--- src/rtl/sa_raddr_arbiter.sv ---
// Per-slave AR arbiter: round-robin over dispatcher requests, one-entry AR output register, in-order {master,len} log.
// Latency: request accepted at edge N appears on s_ARVALID_o after that edge; 1 AR/cycle with back-to-back slave handshakes.
// Backpressure: grant only when output slot is free (empty or draining) and the order FIFO is not full; payload held while stalled.

// Small generic synchronous FIFO with registered count; head is visible combinationally.
module sa_fifo #(
    parameter int WIDTH = 8,
    parameter int DEPTH = 8
) (
    input  logic             clk,
    input  logic             rst_n,
    input  logic             wr_vld,
    input  logic [WIDTH-1:0] wr_dat,
    output logic             full,
    output logic             rd_vld,
    output logic [WIDTH-1:0] rd_dat,
    input  logic             rd_pop
);
    localparam int PTR_W = (DEPTH > 1) ? $clog2(DEPTH) : 1;
    localparam int CNT_W = $clog2(DEPTH + 1);

    logic [WIDTH-1:0] mem [DEPTH];
    logic [PTR_W-1:0] wr_ptr;
    logic [PTR_W-1:0] rd_ptr;
    logic [CNT_W-1:0] count;
    logic             push;
    logic             pop;

    function automatic logic [PTR_W-1:0] next_ptr(input logic [PTR_W-1:0] p);
        return (p == PTR_W'(DEPTH - 1)) ? '0 : p + 1'b1;
    endfunction

    // Overflow and underflow are absorbed here so the count stays within 0..DEPTH.
    assign full   = (count == CNT_W'(DEPTH));
    assign rd_vld = (count != '0);
    assign rd_dat = mem[rd_ptr];
    assign push   = wr_vld & ~full;
    assign pop    = rd_pop & rd_vld;

    // Storage array, written only on an accepted push; contents need no reset.
    always_ff @(posedge clk) begin
        if (push) begin
            mem[wr_ptr] <= wr_dat;
        end
    end

    // Pointers and occupancy; simultaneous push and pop leave the count unchanged.
    always_ff @(posedge clk or negedge rst_n) begin
        if (!rst_n) begin
            wr_ptr <= '0;
            rd_ptr <= '0;
            count  <= '0;
        end else begin
            if (push) begin
                wr_ptr <= next_ptr(wr_ptr);
            end
            if (pop) begin
                rd_ptr <= next_ptr(rd_ptr);
            end
            case ({push, pop})
                2'b10:   count <= count + 1'b1;
                2'b01:   count <= count - 1'b1;
                default: count <= count;
            endcase
        end
    end
endmodule

module sa_raddr_arbiter #(
    parameter int MST_AMT           = 2,
    parameter int OUTSTANDING_AMT   = 8,
    parameter int ADDR_WIDTH        = 32,
    parameter int TRANS_MST_ID_W    = 5,
    parameter int TRANS_BURST_W     = 2,
    parameter int TRANS_DATA_LEN_W  = 3,
    parameter int TRANS_DATA_SIZE_W = 3,
    parameter int MST_ID_W          = (MST_AMT > 1) ? $clog2(MST_AMT) : 1
) (
    input  logic                                  ACLK_i,
    input  logic                                  ARESETn_i,
    input  logic [TRANS_MST_ID_W*MST_AMT-1:0]     dsp_ARID_i,
    input  logic [ADDR_WIDTH*MST_AMT-1:0]         dsp_ARADDR_i,
    input  logic [TRANS_BURST_W*MST_AMT-1:0]      dsp_ARBURST_i,
    input  logic [TRANS_DATA_LEN_W*MST_AMT-1:0]   dsp_ARLEN_i,
    input  logic [TRANS_DATA_SIZE_W*MST_AMT-1:0]  dsp_ARSIZE_i,
    input  logic [MST_AMT-1:0]                    dsp_ARVALID_i,
    output logic [MST_AMT-1:0]                    dsp_ARREADY_o,
    output logic [MST_ID_W+TRANS_MST_ID_W-1:0]    s_ARID_o,
    output logic [ADDR_WIDTH-1:0]                 s_ARADDR_o,
    output logic [TRANS_BURST_W-1:0]              s_ARBURST_o,
    output logic [TRANS_DATA_LEN_W-1:0]           s_ARLEN_o,
    output logic [TRANS_DATA_SIZE_W-1:0]          s_ARSIZE_o,
    output logic                                  s_ARVALID_o,
    input  logic                                  s_ARREADY_i,
    output logic [MST_ID_W-1:0]                   ord_mst_o,
    output logic [TRANS_DATA_LEN_W-1:0]           ord_len_o,
    output logic                                  ord_valid_o,
    input  logic                                  ord_pop_i
);
    typedef struct packed {
        logic [MST_ID_W-1:0]          mst;
        logic [TRANS_MST_ID_W-1:0]    id;
        logic [ADDR_WIDTH-1:0]        addr;
        logic [TRANS_BURST_W-1:0]     burst;
        logic [TRANS_DATA_LEN_W-1:0]  len;
        logic [TRANS_DATA_SIZE_W-1:0] size;
    } ar_t;

    typedef struct packed {
        logic [MST_ID_W-1:0]         mst;
        logic [TRANS_DATA_LEN_W-1:0] len;
    } ord_t;

    logic [MST_ID_W-1:0] rr_ptr;
    logic [MST_ID_W-1:0] gnt_idx;
    logic [MST_ID_W:0]   scan_sum;
    logic [MST_ID_W-1:0] scan_idx;
    logic                gnt_found;
    logic                slot_free;
    logic                fifo_full;
    logic                accept;
    ar_t                 gnt_ar;
    ar_t                 ar_q;
    logic                ar_vld_q;
    ord_t                ord_push_dat;
    ord_t                ord_head;

    // The output register can take a new request when empty or when it drains this cycle.
    assign slot_free = ~ar_vld_q | s_ARREADY_i;
    assign accept    = gnt_found & slot_free & ~fifo_full;

    // Round-robin scan: first valid master starting at rr_ptr, wrapping modulo MST_AMT.
    always_comb begin
        gnt_found = 1'b0;
        gnt_idx   = '0;
        scan_sum  = '0;
        scan_idx  = '0;
        for (int i = 0; i < MST_AMT; i++) begin
            scan_sum = {1'b0, rr_ptr} + (MST_ID_W + 1)'(i);
            if (scan_sum >= (MST_ID_W + 1)'(MST_AMT)) begin
                scan_sum = scan_sum - (MST_ID_W + 1)'(MST_AMT);
            end
            scan_idx = scan_sum[MST_ID_W-1:0];
            if (!gnt_found && dsp_ARVALID_i[scan_idx]) begin
                gnt_found = 1'b1;
                gnt_idx   = scan_idx;
            end
        end
    end

    // Payload mux for the selected master's slice.
    always_comb begin
        gnt_ar       = '0;
        gnt_ar.mst   = gnt_idx;
        gnt_ar.id    = dsp_ARID_i[gnt_idx*TRANS_MST_ID_W +: TRANS_MST_ID_W];
        gnt_ar.addr  = dsp_ARADDR_i[gnt_idx*ADDR_WIDTH +: ADDR_WIDTH];
        gnt_ar.burst = dsp_ARBURST_i[gnt_idx*TRANS_BURST_W +: TRANS_BURST_W];
        gnt_ar.len   = dsp_ARLEN_i[gnt_idx*TRANS_DATA_LEN_W +: TRANS_DATA_LEN_W];
        gnt_ar.size  = dsp_ARSIZE_i[gnt_idx*TRANS_DATA_SIZE_W +: TRANS_DATA_SIZE_W];
    end

    // One-hot accept back to the dispatchers; forced low while reset is asserted.
    always_comb begin
        dsp_ARREADY_o = '0;
        if (accept && ARESETn_i) begin
            dsp_ARREADY_o[gnt_idx] = 1'b1;
        end
    end

    // Output AR register: load on accept, clear valid on a handshake with nothing new, else hold.
    always_ff @(posedge ACLK_i or negedge ARESETn_i) begin
        if (!ARESETn_i) begin
            ar_q     <= '0;
            ar_vld_q <= 1'b0;
        end else if (accept) begin
            ar_q     <= gnt_ar;
            ar_vld_q <= 1'b1;
        end else if (s_ARREADY_i) begin
            ar_vld_q <= 1'b0;
        end
    end

    // Round-robin pointer moves just past the winner, even when it was the only requester.
    always_ff @(posedge ACLK_i or negedge ARESETn_i) begin
        if (!ARESETn_i) begin
            rr_ptr <= '0;
        end else if (accept) begin
            rr_ptr <= (gnt_idx == MST_ID_W'(MST_AMT - 1)) ? '0 : gnt_idx + 1'b1;
        end
    end

    assign s_ARID_o    = {ar_q.mst, ar_q.id};
    assign s_ARADDR_o  = ar_q.addr;
    assign s_ARBURST_o = ar_q.burst;
    assign s_ARLEN_o   = ar_q.len;
    assign s_ARSIZE_o  = ar_q.size;
    assign s_ARVALID_o = ar_vld_q;

    assign ord_push_dat.mst = gnt_idx;
    assign ord_push_dat.len = gnt_ar.len;

    sa_fifo #(
        .WIDTH ($bits(ord_t)),
        .DEPTH (OUTSTANDING_AMT)
    ) u_ord_fifo (
        .clk    (ACLK_i),
        .rst_n  (ARESETn_i),
        .wr_vld (accept),
        .wr_dat (ord_push_dat),
        .full   (fifo_full),
        .rd_vld (ord_valid_o),
        .rd_dat (ord_head),
        .rd_pop (ord_pop_i)
    );

    assign ord_mst_o = ord_head.mst;
    assign ord_len_o = ord_head.len;
endmodule
--- config.mk ---
export PLATFORM = asap7
export DESIGN_NAME = sa_raddr_arbiter
export DESIGN_NICKNAME = d
export VERILOG_FILES = /design/src/rtl/sa_raddr_arbiter.sv
export SDC_FILE = /design/constraint.sdc
export NUM_CORES = 1
export LEC_CHECK = 0
export BUFFER_PORTS_ARGS = -buffer_cell BUFx3_ASAP7_75t_R
export CORE_MARGIN = 3
export CORE_UTILIZATION = 50
export CORNER = BC
export CTS_BUF_LIST = BUFx4_ASAP7_75t_R
export CTS_CLUSTER_SIZE = 28
export DETAILED_ROUTE_END_ITERATION = 6
export PLACE_DENSITY = 0.89
export SYNTH_ARGS = -nofsm -noshare
export SYNTH_HDL_FRONTEND = slang
export SYNTH_SLANG_ARGS = --single-unit
--- constraint.sdc ---
# times in ps, capacitances in fF
create_clock -name ACLK_i -period 240 [get_ports ACLK_i]
set_input_delay 12 -clock ACLK_i [delete_from_list [all_inputs] [get_ports ACLK_i]]
set_output_delay 12 -clock ACLK_i [all_outputs]
set_load 2 [all_outputs]
==> flow_metrics.py, run 1 <==
metrics = {
    "floorplan": {
        "start_util": 0.516,
        "dieWidth_um": 17.9,
        "num_rows": 43,
        "dieArea_sq_um": 321,
        "coreArea_sq_um": 137,
        "pin_count": 150,
        "chipHeight_um": 17.9,
    },
    "timing": {
        "max-slew-margin-rel": 0.552,
        "worst_pin_slew_ps": 143,
        "fin_crit_ps": 238,
        "finalHoldViolCount": 0,
        "hold_slack_ps": 2.33,
        "clock_skew_ps": 3.39,
        "fin_crit_sh": 0.992,
        "grt_setup_unrepaired": "true",
        "drv_slew": 0,
        "setup_viol": 0,
        "fmax_ghz": 4.20,
    },
    "drt": {
        "avgRoutedWirePerCell_um": 2.14,
        "antenna_left": 0,
        "wl_m4_um": 380,
        "num_vias": 5457,
        "drtIter0Drc": 139,
        "m3_length_um": 765,
        "drt_pass1_iterations": 4,
        "via_per_inst": 6.45,
        "drc_errors": 0,
        "wirelength_m2_um": 496,
        "wl_mm": 1.81,
    },
    "final_layout": {
        "post_layout_nonfiller_instances": 846,
        "stdcell_area_sq_um": 90.1,
        "layout_common_cells": "BUFx3 (166), AND2x2 (93), OA21x2 (76)",
        "area_growth_pct": 27.2,
        "final_nets": 852,
        "drive_gt1_frac": 0.517,
        "final_common_cell": "BUFx3",
        "n_antenna_cell": 0,
    },
    "clock_network": {
        "clk_latency_ps": 49,
        "numCtsBuffers": 9,
        "clock-root-buffer": "BUFx4",
        "cts_tree": "done",
        "htreeDepth": 3,
        "clock_path_buffers": 2,
        "clock_sinks": 90,
        "clk_pin_slew_ps": 20,
    },
    "yosys": {
        "yosys.area.top_type_share": 0.310,
        "syn_area_per_cell_sq_um": 0.130,
        "yosysSeqAreaShare": 0.442,
        "yosysWarnings": 1,
        "synth_top_area_cell": "DFFASRHQNx1",
        "synth_area_leaders": "DFFASRHQNx1 (31%), DFFHQNx1 (13%), AND2x2 (11%)",
        "ys_ff_latch": 90,
        "async_reset_ff_frac": 0.644,
        "ys_types": 29,
        "syn_inst": 545,
        "synth_area_sq_um": 70.8,
        "synthFlopType": "DFFASRHQNx1",
    },
    "setup_path": {
        "r2r-end": "u_ord_fifo.count[1]$_DFFE_PN0P_",
        "critical_path.slowest_cell": "DFFASRHQNx1",
        "rr_worst_depth": 9,
        "worstPathMaxFanout": 4,
        "ff2ff_setup_slack_ps": 2,
        "cp_data_required_time_ps": 277,
        "worstReg2RegStart": "u_ord_fifo.count[1]$_DFFE_PN0P_",
        "critPathKind": "register to register",
        "slowest_delay_ps": 54,
        "worst_setup_path_start_kind": "register",
        "critPathLaunch": "u_ord_fifo.count[1]$_DFFE_PN0P_",
        "critPathCapture": "u_ord_fifo.count[1]$_DFFE_PN0P_",
        "cp-end-kind": "register",
        "path_cells": "NAND3x1 > OA21x2 > NOR2x2 > FAx1 > BUFx3 > BUFx6f > OR3x1 > NAND2x1 > AO21x1",
        "crit_arrival_ps": 275,
    },
    "place": {
        "hpwl_mm": 1.46,
        "dpl.cell_count": 815,
        "place_area_sq_um": 87.2,
        "routabilityCongestion": 0.530,
        "port_buffers": 149,
    },
    "status": {
        "status": "finished, final reports clean",
    },
    "global_routing": {
        "grt_first_pass_wirelength_mm": 2.68,
        "grt_remaining_overflow": 0,
        "grt_start_max_net_pins": 59,
        "grt_pass1_vias": 5239,
        "grt_use_total": 0.0664,
    },
    "worst_hold_path": {
        "min_path_type": "primary input to register",
    },
    "power_and_ir_drop": {
        "ir_drop_uv": 9320,
        "power_density_mw_per_mm2": 32500,
        "leakage_nw": 53.3,
    },
    "run": {
        "maxCapViolations": 0,
    },
}
-- area by class of cell --
type                            instances  area (sq um)
Tap cell                               86          2.51
Inverter                               72          3.15
Clock buffer                           10          1.02
Sequential cell                        90          31.3
Tie cell                               58          2.54
Clock inverter                          6         0.437
Fill cell                             654          47.2
Multi-Input combinational cell        346          33.3
Timing Repair Buffer                  178          15.8
-- state kept, by name, summed over array words and instances (netlist names) --
name / cells
s_ARADDR_o: 32
u_ord_fifo.mem: 32
s_ARID_o: 6
u_ord_fifo.count: 4
s_ARLEN_o: 3
s_ARSIZE_o: 3
u_ord_fifo.rd_ptr: 3
u_ord_fifo.wr_ptr: 3
s_ARBURST_o: 2
rr_ptr: 1
s_ARVALID_o: 1
-- power breakdown --
| group | switching (mW) | internal (mW) |
|---|---|---|
| Combinational | 0.684 | 0.865 |
| Sequential | 0.152 | 0.917 |
| Clock | 0.195 | 0.112 |
| Total | 1.03 | 1.89 |
-- Yosys cell counts, types with 2 or more instances --
library cell and n:
BUFx2 30, AND3x1 5, DFFASRHQNx1 58, BUFx6f 6, AOI21x1 3, OA21x2 76
OR3x1 49, AO21x2 2, OAI22x1 2, OA211x2 14, INVx1 72, OR2x2 3
AO21x1 17, NOR2x1 6, DFFHQNx1 32, XNOR2x2 7, NAND2x1 48, OAI21x1 6
OR4x1 7, AND2x2 93
-- critical path: cells and delay by family (launching register included) --
kind	cells	cell delay [ps]
buffers and inverters	2	31
AOI/OAI and AO/OA	2	39
adders and majority gates	1	36
and+or+nand+nor	4	65
DFF	1	54
-- through the flow --
step | power [mW] | worst slack (ps) | TNS [ps] | util
finish | 2.93 | 1.89 | 0 | 0.656
global route | 3.03 | -4.21 | -4.21 | 0.656
global placement | 2.55 | -2.75 | -2.75 | 0.635
floorplan | 2.22 | -9.95 | -9.95 | -
CTS | 2.92 | 2.77 | 0 | 0.652
detailed placement | 2.57 | -13.3 | -13.3 | 0.635
-- worst min path at each step --
stage / from / endpoint / slack, ps / depth (start not counted)
after floorplan: ARESETn_i / rr_ptr$_DFFE_PN0P_ / -5 / 0
after global placement: s_ARREADY_i / s_ARVALID_o$_DFFE_PN0P_ / 21 / 2
after detailed placement: s_ARREADY_i / s_ARVALID_o$_DFFE_PN0P_ / 22 / 2
after CTS: dsp_ARADDR_i[24] / s_ARADDR_o[24]$_DFFE_PN0P_ / 1 / 4
after global routing: dsp_ARADDR_i[29] / s_ARADDR_o[29]$_DFFE_PN0P_ / 0.01 / 4
final: dsp_ARADDR_i[20] / s_ARADDR_o[20]$_DFFE_PN0P_ / 2 / 4
-- kinds of logic after synthesis --
logic type / after synthesis / synth area share
adders and majority gates: 1 / 0.00288
other: 1 / 0.000617
and+or+nand+nor: 214 / 0.267
DFF: 90 / 0.442
buffers and inverters: 108 / 0.0877
xor gates and xnor gates: 7 / 0.0158
AOI/OAI and AO/OA: 124 / 0.184
-- per-layer routing --
layer | up-vias | global-route usage
M3 | 385 | 0.115
M5 | 2 | 0.0426
M2 | 2839 | 0.107
M6 | 2 | 0
M4 | 121 | 0.0687
M1 | 2108 | -
M7 | - | 0
-- what timing repair did --
action	CTS	global route
hold buffers	5	3
endpoints found under the setup margin	6	3
endpoints found under the hold margin	37	3
pin swaps	0	2
gates resized for setup	4	2
setup buffers	4	3
(Power assumes the default switching activity.)
==> run 2, diff against run 1 <==
GPL_TIMING_DRIVEN = 0   (was not set)
==> run 2 against run 1 <==
Sequential share of layout area shrank 1.1 points; register-to-register slack is essentially flat; via count grew 2.6%; maximum frequency grew 0.42%; combinational power is essentially flat; die area is the same; final cell count grew 4.7%; worst hold slack lost 0.17 ps; critical path depth grew 1; design area grew 3.3%; clock skew shrank 0.30 ps; flip-flop and latch count is the same.
==> flow_metrics.py, run 2 (same netlist as run 1, synthesis figures left out) <==
metrics = {
    "final_layout": {
        "drive_gt1_frac": 0.539,
        "n_antenna_cell": 0,
        "stdcell_area_sq_um": 93.1,
        "fillers": 675,
        "post_layout_nonfiller_instances": 886,
        "area_growth_pct": 31.4,
        "final_common_cell": "BUFx3",
        "final_core_util": 0.678,
        "final_nets": 892,
        "layout_common_cells": "BUFx3 (162), AND2x2 (93), OA21x2 (76)",
    },
    "drt": {
        "via_per_inst": 6.32,
        "num_vias": 5601,
        "avgRoutedWirePerCell_um": 2.14,
        "wl_mm": 1.90,
        "antenna_left": 0,
        "drc_errors": 0,
        "drt_pass1_iterations": 4,
        "drtIter0Drc": 143,
    },
    "clock_network": {
        "numCtsBuffers": 9,
        "htreeDepth": 3,
        "clk_pin_slew_ps": 21,
        "clk_latency_ps": 49,
        "clock_path_buffers": 2,
        "clock-root-buffer": "BUFx4",
        "clock_sinks": 90,
        "cts_tree": "done",
    },
    "setup_path": {
        "ff2ff_setup_slack_ps": 3,
        "cp_data_required_time_ps": 277,
        "worstPathMaxFanout": 3,
        "crit_arrival_ps": 274,
        "rr_worst_depth": 10,
        "critPathKind": "register to register",
        "worst_setup_path_start_kind": "register",
        "r2r-end": "u_ord_fifo.count[1]$_DFFE_PN0P_",
        "cp-end-kind": "register",
        "worstReg2RegStart": "u_ord_fifo.count[0]$_DFFE_PN0P_",
    },
    "place": {
        "port_buffers": 148,
        "place_area_sq_um": 88.9,
        "dpl.cell_count": 836,
        "routabilityCongestion": 0.578,
        "hpwl_mm": 1.52,
    },
    "timing": {
        "fin_crit_sh": 0.988,
        "fin_crit_ps": 237,
        "worst_pin_slew_ps": 101,
        "setup_viol": 0,
        "drv_slew": 0,
        "fmax_ghz": 4.22,
        "max-slew-margin-rel": 0.685,
        "grt_setup_unrepaired": "true",
        "hold_slack_ps": 2.16,
        "clock_skew_ps": 3.10,
        "finalHoldViolCount": 0,
    },
    "worst_hold_path": {
        "hold_start": "dsp_ARADDR_i[33]",
        "holdPathEnd": "s_ARADDR_o[1]$_DFFE_PN0P_",
        "min_path_type": "primary input to register",
        "hold_depth": 4,
    },
    "floorplan": {
        "pin_count": 150,
        "coreArea_sq_um": 137,
        "chipHeight_um": 17.9,
        "num_rows": 43,
        "dieWidth_um": 17.9,
        "start_util": 0.516,
        "dieArea_sq_um": 321,
    },
    "power_and_ir_drop": {
        "ir_drop_uv": 9420,
        "power_density_mw_per_mm2": 31800,
        "leakage_nw": 55.8,
    },
    "global_routing": {
        "grt_pass1_vias": 5384,
        "grt_first_pass_wirelength_mm": 2.78,
        "grt_start_max_net_pins": 39,
        "grt_use_total": 0.0693,
        "grt_remaining_overflow": 0,
    },
    "status": {
        "status": "finished, final reports clean",
    },
    "run": {
        "maxCapViolations": 0,
    },
}
run 2: changes by cell type in the layout (fill, tap and decap cells not counted), sizes merged:
| cell | previous run | this run |
|---|---|---|
| BUF | 188 | 228 |
run 2: area by class of cell:
class	count	area [sq um]	share of cell area
Multi-Input combinational cell	346	33.4	0.359
Sequential cell	90	31.3	0.336
Timing Repair Buffer	184	15.8	0.169
Inverter	72	3.15	0.0338
Buffer	34	2.93	0.0315
Tie cell	58	2.54	0.0273
Tap cell	86	2.51	0.0269
Clock buffer	10	1.02	0.0110
Clock inverter	6	0.423	0.00454
run 2: critical path, stage by stage, from the launching register on:
cell and delay (ps):
DFFASRHQNx1 52, NAND3x1 21, OA21x2 22, BUFx6f 13, NOR2x2 8, FAx1 37
BUFx3 19, NAND2x1 7, OA211x2 20, AO21x1 12, AO21x1 13
run 2: worst max-delay path by stage:
stage / endpoint / from / slack (ps) / cells past startpoint
after floorplan: u_ord_fifo.count[1]$_DFFE_PN0P_ / s_ARVALID_o$_DFFE_PN0P_ / -10 / 9
after global placement: u_ord_fifo.count[1]$_DFFE_PN0P_ / u_ord_fifo.count[1]$_DFFE_PN0P_ / -22 / 9
after detailed placement: u_ord_fifo.count[1]$_DFFE_PN0P_ / u_ord_fifo.count[1]$_DFFE_PN0P_ / -26 / 9
after CTS: u_ord_fifo.count[1]$_DFFE_PN0P_ / u_ord_fifo.count[2]$_DFFE_PN0P_ / 1 / 10
after global routing: u_ord_fifo.count[1]$_DFFE_PN0P_ / u_ord_fifo.count[2]$_DFFE_PN0P_ / -6 / 10
final: u_ord_fifo.count[1]$_DFFE_PN0P_ / u_ord_fifo.count[0]$_DFFE_PN0P_ / 3 / 10
run 2: repair_timing:
item / in CTS / in global routing
endpoints found under the hold margin: 60 / 12
resized for setup: 0 / 2
setup endpoints to repair: 1 / 7
hold buffers: 8 / 15
pin swaps: 1 / 5
setup buffers: 7 / 6
run 2: report_power, final:
| group | internal, mW | switching [mW] |
|---|---|---|
| sequential | 0.917 | 0.149 |
| combinational | 0.888 | 0.696 |
| clock | 0.112 | 0.197 |
run 2: metrics by stage:
step	power [mW]	setup TNS (ps)	setup WS, ps
after floorplan	2.22	-9.95	-9.95
after global placement	2.58	-21.6	-21.6
after detailed placement	2.60	-26.0	-26.0
after CTS	2.93	0	1.03
after global routing	3.06	-6.47	-6.38
final	2.96	0	2.89
run 2: routing by layer:
| metal | track usage | up-vias | wire length, um |
|---|---|---|---|
| M7 | 0 | - | 3 |
| M6 | 0 | 4 | 0 |
| M5 | 0.0452 | 6 | 198 |
| M4 | 0.0683 | 138 | 386 |
| M3 | 0.121 | 442 | 784 |
| M2 | 0.114 | 2823 | 525 |
| M1 | - | 2188 | - |
==> run 3, diff against run 2 <==
==> constraint.sdc (replaced) <==
# times in ps, capacitances in fF
create_clock -name ACLK_i -period 240 [get_ports ACLK_i]
set_input_delay 48 -clock ACLK_i [delete_from_list [all_inputs] [get_ports ACLK_i]]
set_output_delay 48 -clock ACLK_i [all_outputs]
set_load 2 [all_outputs]
==> run 3 against run 2 <==
The flow now finishes with violations (setup timing); clock skew grew 0.099 ps; core utilization is 0.50 points lower; final cell count down 2.0%; maximum frequency down 7.6%; wire length decreased by 0.84%; clock power is essentially flat; die area is the same; global-route usage about the same; sequential power is essentially flat; sequential share of layout area up 0.25 points; critical path type is now register to primary output.
==> flow_metrics.py, run 3 (same netlist as run 1, synthesis figures left out) <==
metrics = {
    "status": {
        "status": "finished, violations left",
        "violations": "setup timing",
    },
    "drt": {
        "wl_m4_um": 373,
        "drt_pass1_iterations": 4,
        "num_vias": 5552,
        "m3_length_um": 780,
        "drtIter0Drc": 162,
        "wirelength_m2_um": 534,
        "avgRoutedWirePerCell_um": 2.17,
        "wl_mm": 1.88,
        "antenna_left": 0,
        "via_per_inst": 6.40,
        "drc_errors": 0,
    },
    "final_layout": {
        "drive_gt1_frac": 0.532,
        "n_antenna_cell": 0,
        "multi_input_area_sq_um": 33.4,
        "post_layout_nonfiller_instances": 868,
        "layout_common_cells": "BUFx3 (161), AND2x2 (93), OA21x2 (76)",
        "area_growth_pct": 30.4,
        "final_common_cell": "BUFx3",
        "final_nets": 874,
        "register_area_sq_um": 31.3,
        "fillers": 668,
    },
    "timing": {
        "fin_crit_sh": 1.07,
        "setup_viol": 7,
        "tns_ps": -77.5,
        "finalHoldViolCount": 0,
        "max-slew-margin-rel": 0.540,
        "drv_slew": 0,
        "fmax_ghz": 3.90,
        "grt_setup_unrepaired": "true",
        "fin_crit_ps": 257,
        "setup_slack_ps": -16.7,
        "worst_pin_slew_ps": 147,
        "hold_slack_ps": 5.35,
        "clock_skew_ps": 3.20,
    },
    "place": {
        "routabilityCongestion": 0.578,
        "hpwl_mm": 1.52,
        "dpl.cell_count": 836,
        "port_buffers": 148,
        "place_ws_ps": -33.3,
    },
    "power_and_ir_drop": {
        "power_mw": 3.02,
        "leakage_nw": 55.7,
        "power_frac_comb": 0.547,
        "clock_power_share": 0.102,
        "p_seq_frac": 0.351,
        "ir_drop_uv": 9210,
        "intPower_mw": 1.97,
        "power.switching_mw": 1.05,
        "switching_share": 0.349,
        "power_density_mw_per_mm2": 32700,
    },
    "clock_network": {
        "htreeDepth": 3,
        "clock_sinks": 90,
        "clock-root-buffer": "BUFx4",
        "cts_tree": "done",
        "clock_path_buffers": 2,
        "clk_pin_slew_ps": 21,
        "clk_latency_ps": 49,
        "numCtsBuffers": 9,
    },
    "global_routing": {
        "grt_start_max_net_pins": 61,
        "grt_remaining_overflow": 0,
        "grt_pass1_vias": 5408,
        "grt_use_total": 0.0697,
        "grt_first_pass_wirelength_mm": 2.80,
    },
    "setup_path": {
        "r2r-end": "u_ord_fifo.count[1]$_DFFE_PN0P_",
        "worstReg2RegStart": "u_ord_fifo.count[2]$_DFFE_PN0P_",
        "path_buf_inv": 3,
        "rr_worst_depth": 11,
        "ff2ff_setup_slack_ps": -3,
        "cp_data_required_time_ps": 192,
        "cp-end-kind": "primary output",
        "worst_setup_path_start_kind": "register",
        "critical_path.slowest_cell": "DFFASRHQNx1",
        "crit_arrival_ps": 209,
        "critPathKind": "register to primary output",
        "critPathTopFamily": "flip-flops",
        "worstSetupPathDepth": 7,
        "worstPathMaxFanout": 10,
        "cpMostUsedCell": "BUFx6f",
        "path_cells": "BUFx6f > BUFx12f > NAND2x1 > OA211x2 > OR3x1 > AND2x2 > BUFx6f",
        "slowest_delay_ps": 45,
    },
    "worst_hold_path": {
        "hold_depth": 2,
        "holdPathEnd": "s_ARVALID_o$_DFFE_PN0P_",
        "hold_start": "s_ARREADY_i",
        "min_path_type": "primary input to register",
    },
    "floorplan": {
        "start_util": 0.516,
        "pin_count": 150,
        "dieArea_sq_um": 321,
        "dieWidth_um": 17.9,
        "chipHeight_um": 17.9,
        "num_rows": 43,
        "coreArea_sq_um": 137,
    },
    "run": {
        "maxCapViolations": 0,
    },
}
==> run 3: per-layer routing <==
layer,vias to the layer above,GRT usage,share of wire
M3,426,0.121,0.41
M6,4,0,0.00053
M4,130,0.0674,0.20
M2,2832,0.115,0.28
M5,8,0.0457,0.10
M7,-,0,0.0016
M1,2152,-,-
==> run 3: through the flow <==
stage	instance area, sq um	util
floorplan	73.5	-
global placement	88.9	0.648
detailed placement	88.9	0.648
CTS	92.1	0.671
global route	92.4	0.673
finish	92.4	0.673
==> run 3: worst max path at each step <==
stage | startpoint | endpoint | slack (ps)
after floorplan | s_ARVALID_o$_DFFE_PN0P_ | u_ord_fifo.count[1]$_DFFE_PN0P_ | -10
after global routing | u_ord_fifo.rd_ptr[1]$_DFFE_PN0P_ | ord_mst_o | -25
after detailed placement | dsp_ARVALID_i[0] | u_ord_fifo.count[1]$_DFFE_PN0P_ | -33
after global placement | dsp_ARVALID_i[0] | u_ord_fifo.count[1]$_DFFE_PN0P_ | -29
final | u_ord_fifo.rd_ptr[1]$_DFFE_PN0P_ | ord_mst_o | -17
after CTS | u_ord_fifo.rd_ptr[1]$_DFFE_PN0P_ | ord_len_o[2] | -16
==> run 3: power by group through the flow <==
stage	Combinational, mW	Sequential [mW]	Clock [mW]
global route	1.72	1.07	0.325
global placement	1.49	1.09	0
finish	1.65	1.06	0.308
detailed placement	1.51	1.09	0
CTS	1.63	1.06	0.309
floorplan	1.15	1.07	0
==> run 3: final cells by class <==
cell class / instances / share of cell area
buffer: 35 / 0.0368
clock buffer: 10 / 0.0110
clock inverter: 6 / 0.00458
inverter: 72 / 0.0344
multi-input combinational: 346 / 0.361
sequential: 90 / 0.339
tap: 86 / 0.0271
tie: 58 / 0.0275
timing repair buffer: 165 / 0.159
==> run 3: worst register-to-register path: cells and delay by family (launching register included) <==
family	cells	stage delay (ps)
and+or+nand+nor	3	30
buffers and inverters	3	52
DFF	1	45
AOI/OAI and AO/OA	4	68
adders and majority gates	1	37
==> run 3: repair_timing <==
| action | CTS | global route |
|---|---|---|
| resized for setup | 15 | 2 |
| hold buffers | 0 | 0 |
| setup buffers | 15 | 2 |
| setup endpoints to repair | 7 | 7 |
| pin swaps | 2 | 3 |
